### src/rtl/tone_gen.sv
// ============================================================================
// Module   : tone_gen
// Brief    : Prescaled square-wave tone generator. The period goes through a
//            one-deep shadow register and is applied only at a half-period
//            boundary. Optional attenuation: define TONE_GEN_ATTEN_EN.
// Revision : 1.0 - initial release
// ============================================================================
`default_nettype none

module tone_gen #(
  parameter int WIDTH    = 10,
  parameter int PRESCALE = 16
) (
  input  logic             clk,
  input  logic             reset,
  input  logic [WIDTH-1:0] period_in,
  input  logic             load,
  output logic             ready,
  input  logic             enable,
  output logic             out_signal,
  output logic             toggle,
  input  logic [3:0]       atten_in,
  output logic [3:0]       out_level
);

  localparam int              C_PW        = (PRESCALE > 1) ? $clog2(PRESCALE) : 1;
  localparam logic [C_PW-1:0] C_PRESC_MAX = C_PW'(PRESCALE - 1);

  logic [C_PW-1:0]  presc_q, presc_d;
  logic [WIDTH-1:0] cnt_q, cnt_d;
  logic [WIDTH-1:0] period_reg_q, period_reg_d;
  logic [WIDTH-1:0] pending_q, pending_d;
  logic             pending_valid_q, pending_valid_d;
  logic             out_q, out_d;
  logic             toggle_q, toggle_d;
  logic             tick, expire, accept;
  logic [WIDTH-1:0] reload_period;

  always_comb begin
    tick            = enable && (presc_q == C_PRESC_MAX);
    expire          = tick && (cnt_q == '0);
    accept          = load && !pending_valid_q;
    presc_d         = presc_q;
    cnt_d           = cnt_q;
    period_reg_d    = period_reg_q;
    pending_d       = pending_q;
    pending_valid_d = pending_valid_q;
    out_d           = out_q;
    toggle_d        = expire;
    reload_period   = period_reg_q;

    if (enable) begin
      presc_d = tick ? '0 : presc_q + 1'b1;
    end

    // A load landing on the expiry cycle bypasses the shadow register.
    if (accept && expire) begin
      reload_period = period_in;
    end else if (pending_valid_q) begin
      reload_period = pending_q;
    end

    if (expire) begin
      out_d           = ~out_q;
      // period 0 wraps to all-ones, i.e. 2**WIDTH ticks.
      cnt_d           = reload_period - 1'b1;
      period_reg_d    = reload_period;
      pending_valid_d = 1'b0;
    end else begin
      if (tick) begin
        cnt_d = cnt_q - 1'b1;
      end
      if (accept) begin
        pending_d       = period_in;
        pending_valid_d = 1'b1;
      end
    end
  end

  always_ff @(posedge clk or posedge reset) begin
    if (reset) begin
      presc_q         <= '0;
      cnt_q           <= '0;
      period_reg_q    <= '0;
      pending_q       <= '0;
      pending_valid_q <= 1'b0;
      out_q           <= 1'b0;
      toggle_q        <= 1'b0;
    end else begin
      presc_q         <= presc_d;
      cnt_q           <= cnt_d;
      period_reg_q    <= period_reg_d;
      pending_q       <= pending_d;
      pending_valid_q <= pending_valid_d;
      out_q           <= out_d;
      toggle_q        <= toggle_d;
    end
  end

  assign ready      = ~pending_valid_q;
  assign out_signal = out_q;
  assign toggle     = toggle_q;

`ifdef TONE_GEN_ATTEN_EN
  logic [3:0] atten_q, atten_d;

  always_comb begin
    atten_d = atten_in;
  end

  always_ff @(posedge clk or posedge reset) begin
    if (reset) begin
      atten_q <= 4'h0;
    end else begin
      atten_q <= atten_d;
    end
  end

  assign out_level = out_q ? ~atten_q : 4'h0;
`else
  logic unused_atten;
  assign unused_atten = ^atten_in;
  assign out_level    = {4{out_q}};
`endif

endmodule

`default_nettype wire
### config.mk
export PLATFORM = ihp-sg13g2
export DESIGN_NAME = tone_gen
export DESIGN_NICKNAME = d
export VERILOG_FILES = /design/src/rtl/tone_gen.sv
export SDC_FILE = /design/constraint.sdc
export NUM_CORES = 1
export LEC_CHECK = 0
export BUFFER_PORTS_ARGS = -buffer_cell sg13g2_buf_2
export CAP_MARGIN = 15
export CORE_MARGIN = 35
export CORE_UTILIZATION = 58
export DETAILED_ROUTE_END_ITERATION = 8
export GPL_TIMING_DRIVEN = 1
export PLACE_DENSITY = 0.9
export SLEW_MARGIN = 5
export SYNTH_ARGS = -nofsm -noshare
export SYNTH_HDL_FRONTEND = slang
export SYNTH_SLANG_ARGS = --single-unit
### constraint.sdc
create_clock -name clk -period 1.9 [get_ports clk]
set_input_delay 0.38 -clock clk [delete_from_list [all_inputs] [get_ports clk]]
set_output_delay 0.38 -clock clk [all_outputs]
set_load 0.01 [all_outputs]
==> impl_metrics.yaml <==
drt:
  ant_nets: 0
  wl_metal3_microns: 2580
  drt-initial-drc-count: 109
  drt-metal2-wl_microns: 3270
  totalWireLength_microns: 5940
  wl_per_cell_microns: 25.1
  via_per_inst: 6.21
  firstDrtPassIters: 4
  wl_metal4_microns: 90
  drc: 0
  vias: 1471
setup_path:
  crit_family: "simple AND/OR/NAND/NOR gates"
  worstPathRequired_ns: 2.01
  rr_worst_depth: 7
  path_cells: "buf_2, buf_2, mux2_1, mux2_1, a21o_1, a21oi_2, nand4_1, or4_1, nand3_1"
  cp.arrival_ns: 1.63
  cpPeakStageDelay_ns: 0.21
  cpMaxStageDelayCell: "or4_1"
  critPathKind: "in -> reg"
  cp.depth: 9
  startpoint_type: "input port"
  path_buf_inv: 2
  crit_fanout: 8
  end_kind: "flip-flop"
synth:
  synth_seq_cells: 37
  yosys-top-cells-count: "dfrbpq_1, mux2_1, o21ai_1"
  netlist_area_sq_um: 3680
  syn_inst: 199
  synth-seq-area-share: 0.493
  yosys_most_used_dff: "dfrbpq_1"
  yosys.area.top_type: "dfrbpq_1"
  synth_top_area_frac: 0.493
  post_synth.cell_area_avg_sq_um: 18.5
  synth_nets: 217
  yosysMostFrequentCell: "dfrbpq_1"
  synth_area_leaders: "dfrbpq_1, mux2_1, o21ai_1, nand2_1, nand3_1"
  ys_types: 34
  ys_warn_count: 1
die:
  fp-row-count: 20
  tapCellCount: 0
  die_h_microns: 150
  die_w_microns: 150
  die-area_sq_um: 22400
  core_area_sq_um: 5990
  io_pins: 25
  start_util: 0.614
sta:
  slew_headroom: 0.870
  drv_slew: 0
  tightest_slew_ns: 0.327
  holdWs_ns: 0.284
  fmax_ghz: 0.657
  tns_ns: 0
  setup_viol: 0
  skew_ns: 0.00615
  drv_fanout: 0
  grt_setup_unrepaired: "false"
  hold_viol_final: 0
  min_period_over_period: 0.801
  period_minus_slack_ns: 1.52
cts:
  cts_inserted_buffers: 9
  root_buffer: "buf_4"
  htree_num_levels: 3
  cts_tree: "done"
  clockBufferDepth: 2
  clk_latency_ns: 0.23
  cts_hold_buf: 0
  cts_resized: 0
  cts_setup_buffers: 0
  clkTransAtPathRegs_ns: 0.04
  clock_sinks: 37
global_route:
  grt_pass1_wl_microns: 9590
  grt_usage: 0.0389
  grt_max_degree: 9
  first_global_vias: 1574
  antenna_found_initial: 0
  overflow: 0
cells_and_area:
  area_growth_pct: 8.69
  antenna_cells: 0
  drive_above_1_share: 0.203
  nets: 254
power:
  power_density_nw_per_um2: 556
  ir_drop_v: 0.00372
  power_leakage_nw: 148
hold_path:
  hold_depth: 1
  worstHoldPathType: "reg -> reg"
placement:
  gp_congestion: 0.487
  numPortBuffers: 20
  hpwl_microns: 4670
outcome:
  outcome: "finished, final reports clean"
flow_run:
  maxCapViolations: 0
[logic make-up after synthesis]
logic type	after synthesis	synth area share
simple gates	69	0.186
compound gates	38	0.109
flops	37	0.493
mux	25	0.124
buf+inv	23	0.0602
xor+xnor	7	0.0276
[worst paths after layout]
| path | end | slack (ns) | from |
|---|---|---|---|
| worst max-delay path | cnt_q[8] | 0.38 | load |
| worst min-delay path | presc_q[2] | 0.28 | presc_q[2] |
| worst max register to register | cnt_q[8] | 0.47 | pending_valid_q |
| worst min register to register | presc_q[2] | 0.28 | presc_q[2] |
| max in group asynchronous | pending_q[8] | 0.99 | reset |
| min in group asynchronous | presc_q[0] | 0.47 | reset |
[sequential cells by signal, summed over array words and instances, names as in the netlist]
name             flops
cnt_q               10
pending_q           10
period_reg_q        10
presc_q              4
out_signal           1
pending_valid_q      1
toggle               1
[stage by stage]
step	setup slack (ns)	instances	power [mW]	utilization	instance area (sq um)
4_1_cts	0.385	237	2.23	0.667	4000
2_1_floorplan	0.472	199	1.75	-	3680
6_report	0.379	237	2.22	0.667	4000
3_3_place_gp	0.192	225	1.85	0.643	3850
5_1_grt	0.286	237	2.33	0.667	4000
3_5_place_dp	0.151	225	1.87	0.643	3850
[cells in the final DEF, fill, tap and decap left out, types with 2 or more instances in the layout]
cell	count
a21o_1	6
a21oi_1	8
a21oi_2	4
a221oi_1	2
and2_1	8
buf_1	14
buf_2	23
buf_4	9
dfrbpq_1	37
inv_1	14
mux2_1	23
mux2_2	2
nand2_1	16
nand2b_1	4
nand3_1	10
nand4_1	3
nor2_1	2
nor2b_2	2
nor3_1	3
nor3_2	2
nor4_1	3
nor4_2	2
o21ai_1	17
or2_1	5
or2_2	2
or3_1	4
xnor2_1	5
xor2_1	2
[per-layer routing]
layer   GRT usage  share of wire
Metal2      0.100           0.55
Metal3     0.0597           0.43
Metal4          0          0.015
Metal5          0              0
[layout make-up]
class                   instances  area [sq um]
multi-input cells             139          1640
clock inverters                 3          16.3
repair buffers                 38           334
inverters                      11          59.9
fillers                       285          1990
flip-flops and latches         37          1810
clock buffers                   9           131
[power by group]
part | switching (mW) | internal, mW
clock | 0.180 | 0.178
sequential | 0.101 | 1.31
combinational | 0.227 | 0.229
Power figures use the tool's default switching activity.
